File: src/rtl/fme_window_feeder_pkg.sv
// Shared constants and sample type for the FME window feeder and the
// interpolation arithmetic it feeds.
package fme_pkg;

  localparam int FME_TAPS = 16;
  localparam int FME_DW   = 8;

  // Window samples carry 8 bits of headroom so the filter math can stay signed.
  function automatic int fme_sw(input int dw);
    return dw + 8;
  endfunction

  typedef logic signed [fme_sw(FME_DW)-1:0] fme_sample_t;

endpackage

File: src/rtl/fme_window_feeder_if.sv
// Pixel-in / window-out handshake bundle of the FME window feeder.
// The slave modport is the feeder itself; the master modport is its environment.
interface fme_window_feeder_if
  import fme_pkg::*;
#(
  parameter int DATAWIDTH = 8,
  parameter int ROW_LEN   = 64
);
  localparam int SW = fme_sw(DATAWIDTH);
  localparam int CW = $clog2(ROW_LEN);

  logic                   in_valid;
  logic                   in_ready;
  logic [DATAWIDTH-1:0]   in_data;
  logic                   in_last;
  logic                   win_valid;
  logic                   win_ready;
  logic [FME_TAPS*SW-1:0] win_data;
  logic [CW-1:0]          win_col;
  logic                   win_last;
  logic                   row_err;

  modport slave (
    input  in_valid, in_data, in_last, win_ready,
    output in_ready, win_valid, win_data, win_col, win_last, row_err
  );

  modport master (
    output in_valid, in_data, in_last, win_ready,
    input  in_ready, win_valid, win_data, win_col, win_last, row_err
  );

endinterface

File: src/rtl/fme_window_feeder_tap_line.sv
// Sliding 16-tap line; o_taps is the window that results from shifting i_din in
// at A15, with A0 (oldest) in the low slice.
module fme_tap_line
  import fme_pkg::*;
#(
  parameter int SW = 16
) (
  input  logic                   clk,
  input  logic                   rst_n,
  input  logic                   i_en,
  input  logic                   i_zero,
  input  logic [SW-1:0]          i_din,
  output logic [FME_TAPS*SW-1:0] o_taps
);

  localparam int HW = (FME_TAPS - 1) * SW;

  // The window is formed from the post-shift contents, so the sample that would
  // sit in A0 before a shift is always discarded; only 15 history taps are held.
  logic [HW-1:0]          r_hist;
  logic [FME_TAPS*SW-1:0] w_taps;

  assign w_taps = {i_din, r_hist};
  assign o_taps = w_taps;

  always_ff @(posedge clk or negedge rst_n) begin
    if (!rst_n) begin
      r_hist <= '0;
    end else if (i_zero) begin
      r_hist <= '0;
    end else if (i_en) begin
      r_hist <= w_taps[FME_TAPS*SW-1:SW];
    end
  end

endmodule

File: src/rtl/fme_window_feeder.sv
// Streams pixels into a 16-sample sliding row window and presents one window per
// accepted pixel once 16 pixels of the current row have arrived.
module fme_window_feeder
  import fme_pkg::*;
#(
  parameter int DATAWIDTH = 8,
  parameter int ROW_LEN   = 64
) (
  input  logic                clk,
  input  logic                rst_n,
  input  logic                clear,
  fme_window_feeder_if.slave  bus
);

  localparam int SW = fme_sw(DATAWIDTH);
  localparam int WW = FME_TAPS * SW;
  localparam int CW = $clog2(ROW_LEN);
  localparam logic [CW-1:0] COL_MAX  = CW'(ROW_LEN - 1);
  localparam logic [CW-1:0] COL_FULL = CW'(FME_TAPS - 1);

  logic [CW-1:0] r_col;
  logic          r_win_valid;
  logic [WW-1:0] r_win_data;
  logic [CW-1:0] r_win_col;
  logic          r_win_last;
  logic          r_row_err;

  logic          w_in_ready;
  logic          w_accept;
  logic          w_col_end;
  logic          w_eor;
  logic          w_emit;
  logic          w_err;
  logic [SW-1:0] w_din;
  logic [WW-1:0] w_window;

  assign w_in_ready = !r_win_valid || bus.win_ready;
  assign w_accept   = bus.in_valid && w_in_ready && !clear;
  assign w_col_end  = (r_col == COL_MAX);
  assign w_eor      = w_col_end || bus.in_last;
  assign w_emit     = w_accept && (r_col >= COL_FULL);
  assign w_err      = w_accept && (bus.in_last != w_col_end);
  assign w_din      = {8'd0, bus.in_data};

  // End of row zeroes the line on the same edge the last window is captured.
  fme_tap_line #(.SW(SW)) u_tap_line (
    .clk    (clk),
    .rst_n  (rst_n),
    .i_en   (w_accept),
    .i_zero (clear || (w_accept && w_eor)),
    .i_din  (w_din),
    .o_taps (w_window)
  );

  always_ff @(posedge clk or negedge rst_n) begin
    if (!rst_n) begin
      r_col <= '0;
    end else if (clear) begin
      r_col <= '0;
    end else if (w_accept) begin
      r_col <= w_eor ? '0 : r_col + CW'(1);
    end
  end

  always_ff @(posedge clk or negedge rst_n) begin
    if (!rst_n) begin
      r_win_valid <= 1'b0;
      r_win_data  <= '0;
      r_win_col   <= '0;
      r_win_last  <= 1'b0;
      r_row_err   <= 1'b0;
    end else if (clear) begin
      r_win_valid <= 1'b0;
      r_win_data  <= '0;
      r_win_col   <= '0;
      r_win_last  <= 1'b0;
      r_row_err   <= 1'b0;
    end else begin
      r_row_err <= w_err;
      if (w_emit) begin
        r_win_valid <= 1'b1;
        r_win_data  <= w_window;
        r_win_col   <= r_col - COL_FULL;
        r_win_last  <= w_eor;
      end else if (bus.win_ready) begin
        r_win_valid <= 1'b0;
      end
    end
  end

  assign bus.in_ready  = w_in_ready;
  assign bus.win_valid = r_win_valid;
  assign bus.win_data  = r_win_data;
  assign bus.win_col   = r_win_col;
  assign bus.win_last  = r_win_last;
  assign bus.row_err   = r_row_err;

endmodule

File: src/flat_wrapper.sv
// flat-port wrapper written by rule: the top's interface ports become plain ports
module fme_window_feeder_flat import fme_pkg::*;
#(
  parameter int DATAWIDTH = 8,
  parameter int ROW_LEN   = 64
)
  (clk, rst_n, clear, bus_in_valid, bus_in_data, bus_in_last, bus_win_ready, bus_in_ready, bus_win_valid, bus_win_data, bus_win_col, bus_win_last, bus_row_err);
  fme_window_feeder_if #(.DATAWIDTH(DATAWIDTH), .ROW_LEN(ROW_LEN)) bus_i ();
  input  logic clk;
  input  logic rst_n;
  input  logic clear;
  input wire logic [$bits(bus_i.in_valid)-1:0] bus_in_valid;
  input wire logic [$bits(bus_i.in_data)-1:0] bus_in_data;
  input wire logic [$bits(bus_i.in_last)-1:0] bus_in_last;
  input wire logic [$bits(bus_i.win_ready)-1:0] bus_win_ready;
  output wire logic [$bits(bus_i.in_ready)-1:0] bus_in_ready;
  output wire logic [$bits(bus_i.win_valid)-1:0] bus_win_valid;
  output wire logic [$bits(bus_i.win_data)-1:0] bus_win_data;
  output wire logic [$bits(bus_i.win_col)-1:0] bus_win_col;
  output wire logic [$bits(bus_i.win_last)-1:0] bus_win_last;
  output wire logic [$bits(bus_i.row_err)-1:0] bus_row_err;
  assign bus_i.in_valid = bus_in_valid;
  assign bus_i.in_data = bus_in_data;
  assign bus_i.in_last = bus_in_last;
  assign bus_i.win_ready = bus_win_ready;
  assign bus_in_ready = bus_i.in_ready;
  assign bus_win_valid = bus_i.win_valid;
  assign bus_win_data = bus_i.win_data;
  assign bus_win_col = bus_i.win_col;
  assign bus_win_last = bus_i.win_last;
  assign bus_row_err = bus_i.row_err;
  fme_window_feeder #(.DATAWIDTH(DATAWIDTH), .ROW_LEN(ROW_LEN)) u_core (.clk(clk), .rst_n(rst_n), .clear(clear), .bus(bus_i));
endmodule
File: config.mk
export PLATFORM = ihp-sg13g2
export DESIGN_NAME = fme_window_feeder_flat
export DESIGN_NICKNAME = d
export VERILOG_FILES = /design/src/rtl/fme_window_feeder_pkg.sv /design/src/rtl/fme_window_feeder_if.sv /design/src/rtl/fme_window_feeder_tap_line.sv /design/src/rtl/fme_window_feeder.sv /design/src/flat_wrapper.sv
export SDC_FILE = /design/constraint.sdc
export NUM_CORES = 1
export LEC_CHECK = 0
export ABC_AREA = 1
export BUFFER_PORTS_ARGS = -buffer_cell sg13g2_buf_2
export CELL_PAD_IN_SITES_DETAIL_PLACEMENT = 1
export CELL_PAD_IN_SITES_GLOBAL_PLACEMENT = 1
export CORE_UTILIZATION = 41
export DETAILED_ROUTE_END_ITERATION = 10
export GPL_ROUTABILITY_DRIVEN = 0
export GPL_TIMING_DRIVEN = 0
export PLACE_DENSITY = 0.66
export SYNTH_ARGS = -nofsm -noshare
export SYNTH_HDL_FRONTEND = slang
export SYNTH_HIERARCHICAL = 1
export SYNTH_SLANG_ARGS = --single-unit
File: constraint.sdc
create_clock -name clk -period 3 [get_ports clk]
set_input_delay 0.6 -clock clk [delete_from_list [all_inputs] [get_ports clk]]
set_output_delay 0.6 -clock clk [all_outputs]
set_load 0.1 [all_outputs]
### Word level (Yosys, flattened, before mapping)

Index checks and enable logic that the tools add are counted.

| word-level totals | value |
|---|---|
| register bits | 511 |
| word-level logic and storage cells | 41 |
| output and inout bits | 266 |

| cells by class | value |
|---|---|
| add/subtract/negate cells | 2 |
| equal/unequal tests | 2 |
| magnitude comparators | 1 |
| reduce and logical (&&, ||, !) cells | 14 |
| multiplexer cells | 15 |

Operators by type and width:

| cell | number |
|---|---|
| $mux 256 | 2 |
| $mux 240 | 2 |
| $mux 6 | 5 |
| $add 6x1->6 const B | 1 |
| $eq 6x6->1 const B | 1 |
| $ge 6x4->1 const B | 1 |
| $mux 1 | 6 |
| $reduce_bool 2->1 | 3 |
| $sub 6x4->6 const B | 1 |
| $logic_and 1x1->1 | 5 |
| $logic_or 1x1->1 | 3 |
| $reduce_bool 3->1 | 1 |
| $logic_not 1->1 | 2 |
| $ne 1x1->1 | 1 |

### Longest topological paths before layout

Gate-level depths: netlist of run 1.

| depth | value |
|---|---|
| word-level depth | 7 |
| depth in mapped cells | 12 |

### By module

The synthesis of run 1 kept the hierarchy.

Modules (own cells, without submodules):

| module | cells an instance | area each (µm²) | times used |
|---|---|---|---|
| fme_window_feeder | 1206 | 21925.2 | 1 |
| fme_tap_line | 1058 | 19893.1 | 1 |

### Worst setup path after synthesis of run 1

OpenSTA, ideal clock, no wires.

| timing path | value |
|---|---|
| kind | input to register |
| start | input bus_win_ready |
| end | register u_core.u_tap_line.r_hist[127] |
| stages | 10 |
| setup slack | 1.181 ns |
| setup time | 0.119 ns |
| data required time | 2.881 ns |
| data arrival time | 1.700 ns |
| path buffers | 3 |
| cell sequence | nand2b_2 nand2_2 nand2_1 and2_1 nor2_2 buf_8 buf_16 buf_16 nand2_2 nand2_1 |

| between the ends | value |
|---|---|
| cells in the longest elaborated chain, start to end | 6 |

RTL lines:

| element | line | RTL |
|---|---|---|
| from (decl) | flat_wrapper.sv:15 | `input wire logic [$bits(bus_i.win_ready)-1:0] bus_win_ready;` |
| $logic_or 1x1->1 (*) | fme_window_feeder.sv:37 | `assign w_in_ready = !r_win_valid \|\| bus.win_ready;` |
| $logic_and 1x1->1 (*) (2 in series) | fme_window_feeder.sv:38 | `assign w_accept = bus.in_valid && w_in_ready && !clear;` |
| $logic_and 1x1->1 | fme_window_feeder.sv:50 | `.i_zero (clear \|\| (w_accept && w_eor)),` |
| $logic_or 1x1->1 | fme_window_feeder.sv:50 |  |
| $mux 240 or $reduce_bool 2->1 (tied branches) | - |  |
| to (signal assigned) | fme_window_feeder_tap_line.sv:32 | `r_hist <= w_taps[FME_TAPS*SW-1:SW];` |
| to (decl) | fme_window_feeder_tap_line.sv:20 | `logic [HW-1:0] r_hist;` |

Mark *: on every way between the ends. The rest lies on a longest branch, timed or not.
A chain may end at the register's enable or synchronous reset.

### Worst setup path in the final report of run 1

| timing path | value |
|---|---|
| start | input bus_win_ready |
| end | register u_core.r_win_data[159], in the netlist u_core/bus.win_data[159] |

| between the ends | value |
|---|---|
| cells in the longest elaborated chain, start to end | 5 |

RTL lines:

| element | line | RTL |
|---|---|---|
| $logic_or 1x1->1 | fme_window_feeder.sv:37 |  |
| $logic_and 1x1->1 (2 in series) | fme_window_feeder.sv:38 |  |
| named net u_core.w_accept | fme_window_feeder.sv:29 | `logic w_accept;` |
| $logic_and 1x1->1 | fme_window_feeder.sv:41 | `assign w_emit = w_accept && (r_col >= COL_FULL);` |
| $reduce_bool 2->1 (no source line) | - |  |
| to (signal assigned) | fme_window_feeder.sv:82 | `r_win_data <= w_window;` |
| to (decl) | fme_window_feeder.sv:23 | `logic [WW-1:0] r_win_data;` |

The timed path passes the listed nets, and every way through them passes these cells.

==> results of run 1 <==
==> critical path: stages <==
cell and delay [ns]:
buf_2 0.05, nand2b_2 0.09, nand2_2 0.11, nor2_2 0.17, nand2_1 0.10, buf_4 0.11
inv_4 0.03, buf_16 0.07, buf_1 0.34, buf_16 0.18, buf_1 0.53, buf_16 0.21
buf_1 0.17, nand2_1 0.14, nand2_1 0.07
==> logic make-up after synthesis <==
group                  Yosys count  share of synthesized area, %
and+or+nand+nor               1547                         31.77
DFF                            511                         59.86
buffers and inverters          197                         8.179
AOI/OAI and AO/OA                8                        0.1736
other                            1                       0.01736
==> cells in the mapped netlist <==
library cell	number	share of area (%)
nand2_2	303	7.9
buf_2	57	1.2
buf_16	43	4.7
nor3_1	4	0.087
a21oi_1	3	0.065
nand2_1	718	12
nand4_1	1	0.026
nand3_1	508	11
buf_1	58	1.0
nand2b_1	2	0.043
tielo	1	0.017
nor2b_1	1	0.022
inv_4	2	0.052
and2_1	1	0.022
nor2_2	3	0.078
nand2b_2	1	0.035
nor2_1	5	0.087
buf_8	6	0.34
inv_1	9	0.12
buf_4	22	0.76
o21ai_1	5	0.11
dfrbpq_1	511	60
==> final timing paths <==
check / from / slack [ns] / to / cells after the start
worst min-delay path: u_core/u_tap_line/r_hist[5]$_DFFE_PN0P_ / 0.29 / u_core/u_tap_line/r_hist[5]$_DFFE_PN0P_ / 2
max in group asynchronous: rst_n / 1.06 / u_core/u_tap_line/r_hist[80]$_DFFE_PN0P_ / 7
worst max register to register: u_core/bus.win_valid$_DFFE_PN0P_ / 0.40 / u_core/bus.win_data[159]$_DFFE_PN0P_ / 14
min in group asynchronous: rst_n / 0.84 / u_core/bus.win_data[148]$_DFFE_PN0P_ / 3
worst max-delay path: bus_win_ready / 0.22 / u_core/bus.win_data[159]$_DFFE_PN0P_ / 15
worst min register to register: u_core/u_tap_line/r_hist[5]$_DFFE_PN0P_ / 0.29 / u_core/u_tap_line/r_hist[5]$_DFFE_PN0P_ / 2
==> state kept, by name (all words and copies together) (netlist names) <==
signal and cells:
u_core/r_col 6, u_core/bus.win_data 256, u_core/bus.row_err 1, u_core/bus.win_last 1, u_core/u_tap_line/r_hist 240, u_core/bus.win_valid 1, u_core/bus.win_col 6
==> per-stage QoR <==
step	cell area (um^2)	util, %	total power (uW)
detailed placement	46290	45.74	9895
global route	49970	49.38	16160
CTS	49960	49.37	15880
global placement	44450	43.92	9957
floorplan	41930	-	9626
finish	49970	49.38	15820
==> power groups by stage <==
stage	Combinational (uW)	Sequential, uW	Clock, uW
after floorplan	281	9340	0
after global placement	449	9510	0
after detailed placement	552	9340	0
after CTS	555	9270	6050
after global routing	590	9270	6310
final	542	9270	6010
==> layout make-up <==
type                            instances  area (um^2)
Clock buffer                           81         3674
Tie cell                               16        116.1
Timing Repair Buffer                  531         4364
Multi-Input combinational cell       1555        13360
Inverter                               11        70.76
Fill cell                            6561        51230
Clock inverter                          1        5.443
Buffer                                186         3349
Sequential cell                       511        25030
==> layer usage <==
metal | track usage, % | wire length, um
Metal2 | 24.71 | 52680
Metal3 | 17.64 | 47050
Metal4 | 0.1380 | 1038
Metal5 | 0 | 0
==> repair_timing <==
action | in CTS | in global routing
setup buffers | 0 | 0
resized for setup | 0 | 3
setup endpoints to repair | 0 | 8
==> results.py, run 1 <==
metrics = {
    "critical_path": {
        "path_max_fanout": 8,
        "cp_data_arrival_time_ns": 2.98,
        "required_ns": 3.20,
        "critPathLaunchType": "input pin",
        "cp-end-kind": "flip-flop",
        "worstSetupPathType": "in2reg",
    },
    "final_layout": {
        "drive_above_1_share_pct": 27.63,
        "area_growth_pct": 19.49,
        "diodes": 0,
        "final_cells": 2892,
        "nets": 2907,
        "layout_common_cells": "nand2_1, dfrbpq_1, nand3_1",
        "final_common_cell": "nand2_1",
    },
    "yosys": {
        "seq_area_frac_synth_pct": 59.86,
        "syn_area_um2": 41820,
        "syn_avg_cell_area_um2": 18.47,
        "yosys_warnings": 5,
        "ys_ff_latch": 511,
        "synth_cell_types": 22,
        "synth_cells": 2264,
    },
    "sta": {
        "fin_crit_sh_pct": 92.52,
        "setup_tns_ns": 0,
        "drv_fanout": 1,
        "setup_viol": 0,
        "slew_violations": 0,
        "hold_viol": 0,
        "fin_ws_ns": 0.2243,
        "whs_ns": 0.2864,
        "timing.fmax_mhz": 360.3,
        "fin_crit_ns": 2.776,
        "relSlewSlack_pct": 72.37,
        "grt_setup_unrepaired": "no",
        "worst_slew_pin_slew_ns": 0.6928,
        "skew_ns": 0.005327,
    },
    "global_routing": {
        "grt_overflow_total": 0,
        "antenna_found_initial": 0,
        "grt_first_pass_wirelength_um": 150900,
        "grt_max_degree": 17,
        "track_usage_pct": 10.46,
        "grt_pass1_vias": 19600,
    },
    "floorplan": {
        "fp.dieH_um": 354.4,
        "tap_cells": 0,
        "row_count": 84,
        "die_width_um": 354.4,
        "ioPinCount": 280,
        "initial_core_util_pct": 41.32,
        "dieArea_um2": 125600,
        "design.core.area_um2": 101200,
    },
    "clock_tree": {
        "cts_tree": "done",
        "cts.reportedPaths.clkPinSlew_ns": 0.02,
        "ctsHoldBuffers": 0,
        "cts_buffers": 81,
        "cts_num_sinks": 511,
        "ctsRootBufferMaster": "buf_16",
        "clock_latency_ns": 0.33,
        "htree_num_levels": 4,
        "clock_path_buffers": 3,
    },
    "detailed_routing": {
        "finalWirelength_um": 100800,
        "routed_via_density": 5.997,
        "first_pass_iters": 4,
        "vias": 17340,
        "drt_iter0_drc": 675,
        "wl_per_cell_um": 34.84,
        "remaining_drc_errors": 0,
        "ant_nets": 0,
    },
    "worst_hold_path": {
        "hold_class": "reg2reg",
    },
    "place": {
        "dp_cells": 2810,
        "dp_hpwl_um": 79220,
        "port_buffers": 278,
        "dp_slack_ns": -0.2571,
    },
    "power": {
        "powerDensity_nw_per_um2": 316.6,
        "clockPowerShare_pct": 38.0,
        "leakage_uw": 3.294,
        "combPwrFrac_pct": 3.4,
        "p_switching_uw": 2452,
        "intPower_uw": 13360,
        "seq_power_share_pct": 58.6,
        "peakVddDrop_mv": 12.12,
        "sw_frac_of_total_pct": 15.50,
    },
    "status": {
        "violations": "max-fanout violations",
        "run_status": "complete, but fails checks",
    },
    "run": {
        "cap_violations": 0,
    },
}
Power figures use the tool's default switching activity.
==> run 2: changes to the inputs <==
--- a/config.mk
+++ b/config.mk
@@ -9,6 +9,7 @@
 export BUFFER_PORTS_ARGS = -buffer_cell sg13g2_buf_2
 export CELL_PAD_IN_SITES_DETAIL_PLACEMENT = 1
 export CELL_PAD_IN_SITES_GLOBAL_PLACEMENT = 1
+export CORE_ASPECT_RATIO = 1.5
 export CORE_UTILIZATION = 41
 export DETAILED_ROUTE_END_ITERATION = 10
 export GPL_ROUTABILITY_DRIVEN = 0
==> run 2 against run 1 <==
Effect of this change:
- the flow still finishes with violations (max-fanout violations)
- design area barely moved
- fmax shrank 4.0%
- worst hold slack lost 0.0013 ns
- register-to-register slack hardly changed
- sequential power about the same
- non-clock buffer count down 3
- worst setup slack got worse by 0.12 ns
- total power is 0.16% lower
- sequential share of layout area hardly changed
- critical endpoint is now u_core/u_tap_line/r_hist[174]$_DFFE_PN0P_
- largest power group unchanged
==> results.py, run 2 (synthesis results as in run 1) <==
metrics = {
    "status": {
        "run_status": "complete, but fails checks",
        "violations": "max-fanout violations",
    },
    "critical_path": {
        "cp_top_family": "buffers and inverters",
        "crit_path_frequent_cell": "buf_1",
        "reg2reg_depth": 15,
        "rr_endpoint": "u_core/bus.win_data[188]$_DFFE_PN0P_",
        "rr_startpoint": "u_core/r_col[0]$_DFFE_PN0P_",
        "critPathLaunchType": "input pin",
        "r2r_slack_ns": 0.39,
        "required_ns": 3.20,
        "cp.buffers_inverters": 9,
        "path_cells": "buf_2 > inv_1 > buf_1 > buf_1 > nand3_1 > and2_1 > nor2_2 > buf_8 > buf_16 > buf_1 > buf_16 > buf_1 > nand2_2 > nand2_1",
        "critPathMaxStageDelay_ns": 0.54,
        "worstSetupPathType": "in2reg",
        "slowest_stage": "buf_1",
        "cp_data_arrival_time_ns": 3.09,
        "path_max_fanout": 8,
        "cp-end-kind": "flip-flop",
    },
    "place": {
        "dp_cells": 2807,
        "port_buffers": 278,
        "dp_hpwl_um": 81770,
    },
    "detailed_routing": {
        "dr_wl_metal3_um": 42040,
        "drt_iter0_drc": 878,
        "remaining_drc_errors": 0,
        "dr_wl_metal4_um": 1618,
        "finalWirelength_um": 102400,
        "ant_nets": 0,
        "wl_metal2_um": 58770,
        "routed_via_density": 6.143,
        "vias": 17750,
        "first_pass_iters": 5,
        "wl_per_cell_um": 35.46,
    },
    "power": {
        "totalPowerFinal_uw": 15790,
        "leakage_uw": 3.296,
        "peakVddDrop_mv": 11.05,
        "powerDensity_nw_per_um2": 316.2,
    },
    "worst_hold_path": {
        "hold-path-endpoint": "u_core/u_tap_line/r_hist[11]$_DFFE_PN0P_",
        "hold_class": "reg2reg",
        "hold_depth": 2,
        "min-delay-start": "u_core/u_tap_line/r_hist[11]$_DFFE_PN0P_",
    },
    "final_layout": {
        "diodes": 0,
        "fillers": 6614,
        "area_growth_pct": 19.44,
        "final_common_cell": "nand2_1",
        "nets": 2904,
        "final_cells": 2889,
        "fin_util_pct": 49.31,
        "layout_common_cells": "nand2_1, dfrbpq_1, nand3_1",
        "largest_register_ffs": 256,
        "drive_above_1_share_pct": 27.62,
    },
    "floorplan": {
        "fp.dieH_um": 426.1,
        "row_count": 103,
        "design.core.area_um2": 101300,
        "ioPinCount": 280,
        "tap_cells": 0,
        "die_width_um": 295.8,
        "dieArea_um2": 126000,
        "initial_core_util_pct": 41.29,
    },
    "sta": {
        "worst_slew_pin_slew_ns": 0.7574,
        "relSlewSlack_pct": 69.79,
        "setup_tns_ns": 0,
        "skew_ns": 0.009464,
        "fin_crit_sh_pct": 96.39,
        "fin_crit_ns": 2.892,
        "setup_viol": 0,
        "hold_viol": 0,
        "drv_fanout": 1,
        "slew_violations": 0,
        "grt_setup_unrepaired": "no",
        "timing.fmax_mhz": 345.8,
        "whs_ns": 0.2850,
    },
    "clock_tree": {
        "clock_latency_ns": 0.33,
        "ctsRootBufferMaster": "buf_16",
        "cts_setup_buffers": 0,
        "clock_path_buffers": 3,
        "htree_num_levels": 4,
        "cts_num_sinks": 511,
        "cts_buffers": 81,
        "cts.reportedPaths.clkPinSlew_ns": 0.02,
        "cts_tree": "done",
    },
    "global_routing": {
        "track_usage_pct": 10.50,
        "grt_pass1_vias": 19000,
        "antenna_found_initial": 0,
        "grt_overflow_total": 0,
        "grt_first_pass_wirelength_um": 151100,
        "grt_max_degree": 17,
    },
    "run": {
        "cap_violations": 0,
    },
}
-- run 2: worst register-to-register path: stages, from the launching register on --
cell and delay (ns):
dfrbpq_1 0.20, nand2_2 0.09, nor2_2 0.10, nand2_2 0.09
nand3_1 0.05, nand2_1 0.05, buf_4 0.10, inv_4 0.03
buf_16 0.07, buf_1 0.38, buf_16 0.20, buf_1 0.58
buf_16 0.23, buf_1 0.17, nand2_1 0.11, nand2_1 0.06
-- run 2: metal layers --
metal   part of all wire (%)  global-route usage [%]  up-vias
Metal5                     0                       0        -
Metal4                   1.6                  0.1953        0
Metal3                    41                   15.29      165
Metal2                    57                   27.82     8573
Metal1                     -                       -     9008
-- run 2: cell type report --
cell class / instances / area (um^2) / area share, %
sequential: 511 / 25030 / 50.12
multi-input combinational: 1555 / 13360 / 26.74
timing repair buffer: 528 / 4340 / 8.689
clock buffer: 81 / 3674 / 7.356
buffer: 186 / 3349 / 6.706
tie: 16 / 116.1 / 0.2325
inverter: 11 / 70.76 / 0.1417
clock inverter: 1 / 5.443 / 0.01090
-- run 2: timing repair --
item / CTS / global route
gates resized for setup: 0 / 2
hold buffers: 0 / 0
endpoints found under the hold margin: 0 / 0
setup endpoints to repair: 0 / 47
-- run 2: power breakdown --
group / total, uW / switching, uW / internal, uW
clock: 5980 / 2050 / 3920
sequential: 9270 / 15.2 / 9250
combinational: 548 / 359 / 189
-- run 2: metrics by stage --
| step | cell area (um^2) | setup WS (ns) |
|---|---|---|
| final | 49950 | 0.1083 |
| after global placement | 44450 | -4.312 |
| after floorplan | 41930 | 1.181 |
| after CTS | 49940 | 0.06052 |
| after global routing | 49950 | 0.005794 |
| after detailed placement | 46260 | -0.3186 |
-- run 2: worst max-delay path by stage --
stage	start	endpoint	slack, ns	depth (start not counted)
2_1_floorplan	bus_win_ready	u_core/u_tap_line/r_hist[127]$_DFFE_PN0P_	1.18	10
3_3_place_gp	rst_n	u_core/bus.win_data[30]$_DFFE_PN0P_	-4.31	1
3_5_place_dp	bus_win_ready	u_core/bus.win_data[113]$_DFFE_PN0P_	-0.32	15
4_1_cts	bus_win_ready	u_core/bus.win_data[113]$_DFFE_PN0P_	0.06	15
5_1_grt	clear	u_core/u_tap_line/r_hist[174]$_DFFE_PN0P_	0.006	14
6_report	clear	u_core/u_tap_line/r_hist[174]$_DFFE_PN0P_	0.11	14
==> run 3: changes to the inputs <==
--- a/config.mk
+++ b/config.mk
@@ -11,10 +11,12 @@
 export CELL_PAD_IN_SITES_GLOBAL_PLACEMENT = 1
 export CORE_ASPECT_RATIO = 1.5
 export CORE_UTILIZATION = 41
+export CTS_BUF_LIST = sg13g2_buf_8
 export DETAILED_ROUTE_END_ITERATION = 10
 export GPL_ROUTABILITY_DRIVEN = 0
 export GPL_TIMING_DRIVEN = 0
 export PLACE_DENSITY = 0.66
+export REMOVE_ABC_BUFFERS = 1
 export SYNTH_ARGS = -nofsm -noshare
 export SYNTH_HDL_FRONTEND = slang
 export SYNTH_HIERARCHICAL = 1
==> run 3 against run 2 <==
Effect of this change:
- sequential cell count stayed put
- die area stayed put
- sequential share of layout area is 4.7 points higher
- the run still ends with max-fanout violations unresolved
- clock skew is 0.0048 ns higher
- clock power is 38% lower
- sequential power hardly changed
- first-iteration DRC count is 17% lower
- non-clock buffer count is 80 lower
==> results.py, run 3 (synthesis results as in run 1) <==
metrics = {
    "critical_path": {
        "path_max_fanout": 8,
        "critPathLaunchType": "input pin",
        "slowest_stage": "buf_1",
        "rr_startpoint": "u_core/bus.win_valid$_DFFE_PN0P_",
        "worstSetupPathType": "in2reg",
        "startpoint": "bus_win_ready",
        "critPathMaxStageDelay_ns": 0.23,
        "rr_endpoint": "u_core/bus.win_data[227]$_DFFE_PN0P_",
        "required_ns": 3.24,
        "path_cells": "buf_2 > nand2b_2 > nand2_2 > nor2_2 > buf_1 > buf_1 > buf_1 > nand2_2 > buf_1 > buf_1 > inv_4 > buf_1 > buf_1 > buf_1 > buf_1 > nand2_1 > nand2_1",
        "cp-end-kind": "flip-flop",
        "reg2reg_depth": 16,
        "crit_path_frequent_cell": "buf_1",
        "cp_data_arrival_time_ns": 3.04,
        "crit_end": "u_core/bus.win_data[227]$_DFFE_PN0P_",
        "r2r_slack_ns": 0.35,
    },
    "floorplan": {
        "ioPinCount": 280,
        "die_width_um": 295.8,
        "initial_core_util_pct": 41.29,
        "row_count": 103,
        "fp.dieH_um": 426.1,
        "design.core.area_um2": 101300,
        "tap_cells": 0,
        "dieArea_um2": 126000,
    },
    "final_layout": {
        "fillers": 6812,
        "largest_register_ffs": 256,
        "nets": 2824,
        "area_growth_pct": 9.107,
        "drive_above_1_share_pct": 24.28,
        "layout_common_cells": "nand2_1, dfrbpq_1, nand3_1",
        "diodes": 0,
        "final_common_cell": "nand2_1",
        "final_cells": 2809,
    },
    "power": {
        "powerDensity_nw_per_um2": 293.7,
        "leakage_uw": 3.465,
        "peakVddDrop_mv": 9.071,
    },
    "sta": {
        "setup_viol": 0,
        "fin_crit_sh_pct": 93.35,
        "timing.fmax_mhz": 357.1,
        "grt_setup_unrepaired": "no",
        "relSlewSlack_pct": 86.42,
        "worst_slew_pin_slew_ns": 0.3406,
        "drv_fanout": 1,
        "hold_viol": 0,
        "skew_ns": 0.01428,
        "slew_violations": 0,
        "fin_crit_ns": 2.800,
        "setup_tns_ns": 0,
    },
    "detailed_routing": {
        "wl_metal2_um": 48400,
        "vias": 17090,
        "routed_via_density": 6.084,
        "dr_wl_metal3_um": 40700,
        "dr_wl_metal4_um": 569,
        "first_pass_iters": 5,
        "remaining_drc_errors": 0,
        "wl_per_cell_um": 31.92,
        "ant_nets": 0,
        "finalWirelength_um": 89670,
        "drt_iter0_drc": 731,
    },
    "clock_tree": {
        "cts.reportedPaths.clkPinSlew_ns": 0.03,
        "ctsRootBufferMaster": "buf_8",
        "cts_num_sinks": 511,
        "cts_buffers": 81,
        "htree_num_levels": 4,
        "cts_tree": "done",
        "clock_path_buffers": 3,
        "clock_latency_ns": 0.37,
    },
    "place": {
        "dp_hpwl_um": 66740,
        "port_buffers": 279,
        "dp_cells": 2728,
    },
    "global_routing": {
        "antenna_found_initial": 0,
        "grt_overflow_total": 0,
        "grt_first_pass_wirelength_um": 138100,
        "grt_max_degree": 17,
        "grt_pass1_vias": 18660,
        "track_usage_pct": 9.249,
    },
    "run": {
        "cap_violations": 0,
    },
    "status": {
        "violations": "max-fanout violations",
        "run_status": "complete, but fails checks",
    },
    "worst_hold_path": {
        "hold_class": "reg2reg",
    },
}
-- run 3: cell count changes in the layout (fill, tap and decap cells not counted), sizes merged --
cell and change:
buf -80
-- run 3: through the flow --
step | hold WS, ns | utilization (%) | power [uW] | cell area, um^2 | setup WS, ns
4_1_cts | 0.2885 | 45.04 | 13460 | 45620 | 0.03159
3_5_place_dp | 0.2783 | 43.14 | 9773 | 43690 | -0.8813
2_1_floorplan | 0.2659 | - | 9482 | 38580 | -8.184
3_3_place_gp | 0.2760 | 40.59 | 9826 | 41110 | -20.42
6_report | 0.2859 | 45.05 | 13400 | 45630 | 0.1996
5_1_grt | 0.3032 | 45.05 | 13740 | 45630 | 0.01179
-- run 3: where the power goes --
part / total (uW) / internal (uW) / switching [uW]
registers: 9240 / 9230 / 11.7
clock network: 3730 / 1990 / 1740
logic: 428 / 76.4 / 351
total: 13400 / 11300 / 2100
-- run 3: worst min path at each step --
stage	from	end	cells after the start
after global placement	u_core/u_tap_line/r_hist[2]$_DFFE_PN0P_	u_core/u_tap_line/r_hist[2]$_DFFE_PN0P_	2
after floorplan	u_core/u_tap_line/r_hist[0]$_DFFE_PN0P_	u_core/u_tap_line/r_hist[0]$_DFFE_PN0P_	2
after global routing	u_core/u_tap_line/r_hist[4]$_DFFE_PN0P_	u_core/u_tap_line/r_hist[4]$_DFFE_PN0P_	2
after CTS	u_core/u_tap_line/r_hist[13]$_DFFE_PN0P_	u_core/u_tap_line/r_hist[13]$_DFFE_PN0P_	2
final	u_core/u_tap_line/r_hist[13]$_DFFE_PN0P_	u_core/u_tap_line/r_hist[13]$_DFFE_PN0P_	2
after detailed placement	u_core/u_tap_line/r_hist[13]$_DFFE_PN0P_	u_core/u_tap_line/r_hist[13]$_DFFE_PN0P_	2
-- run 3: layout make-up --
type                       instances  area [um^2]  share of cell area (%)
clock inverter                     1        5.443                 0.01193
multi-input combinational       1555        13360                   29.28
timing repair buffer             634         5127                   11.24
clock buffer                      81         1911                   4.187
tie                               16        116.1                  0.2545
inverter                          11        72.58                  0.1591
sequential                       511        25030                   54.87
-- run 3: routing by layer --
layer / part of all wire [%] / global-route usage [%]
Metal5: 0 / 0
Metal4: 0.63 / 0.01347
Metal3: 45 / 14.85
Metal2: 54 / 22.91
-- run 3: timing repair --
item	4_1_cts	5_1_grt
resized for setup	8	5
setup buffers	1	0
cloned	0	0
pin swaps	1	0
setup endpoints to repair	257	53
hold buffers	0	0
-- run 3: worst max-delay path, delay by kind of cell --
family | cells | cell delay (ns)
buffers and inverters | 11 | 1.89
AND/OR/NAND/NOR | 6 | 0.54
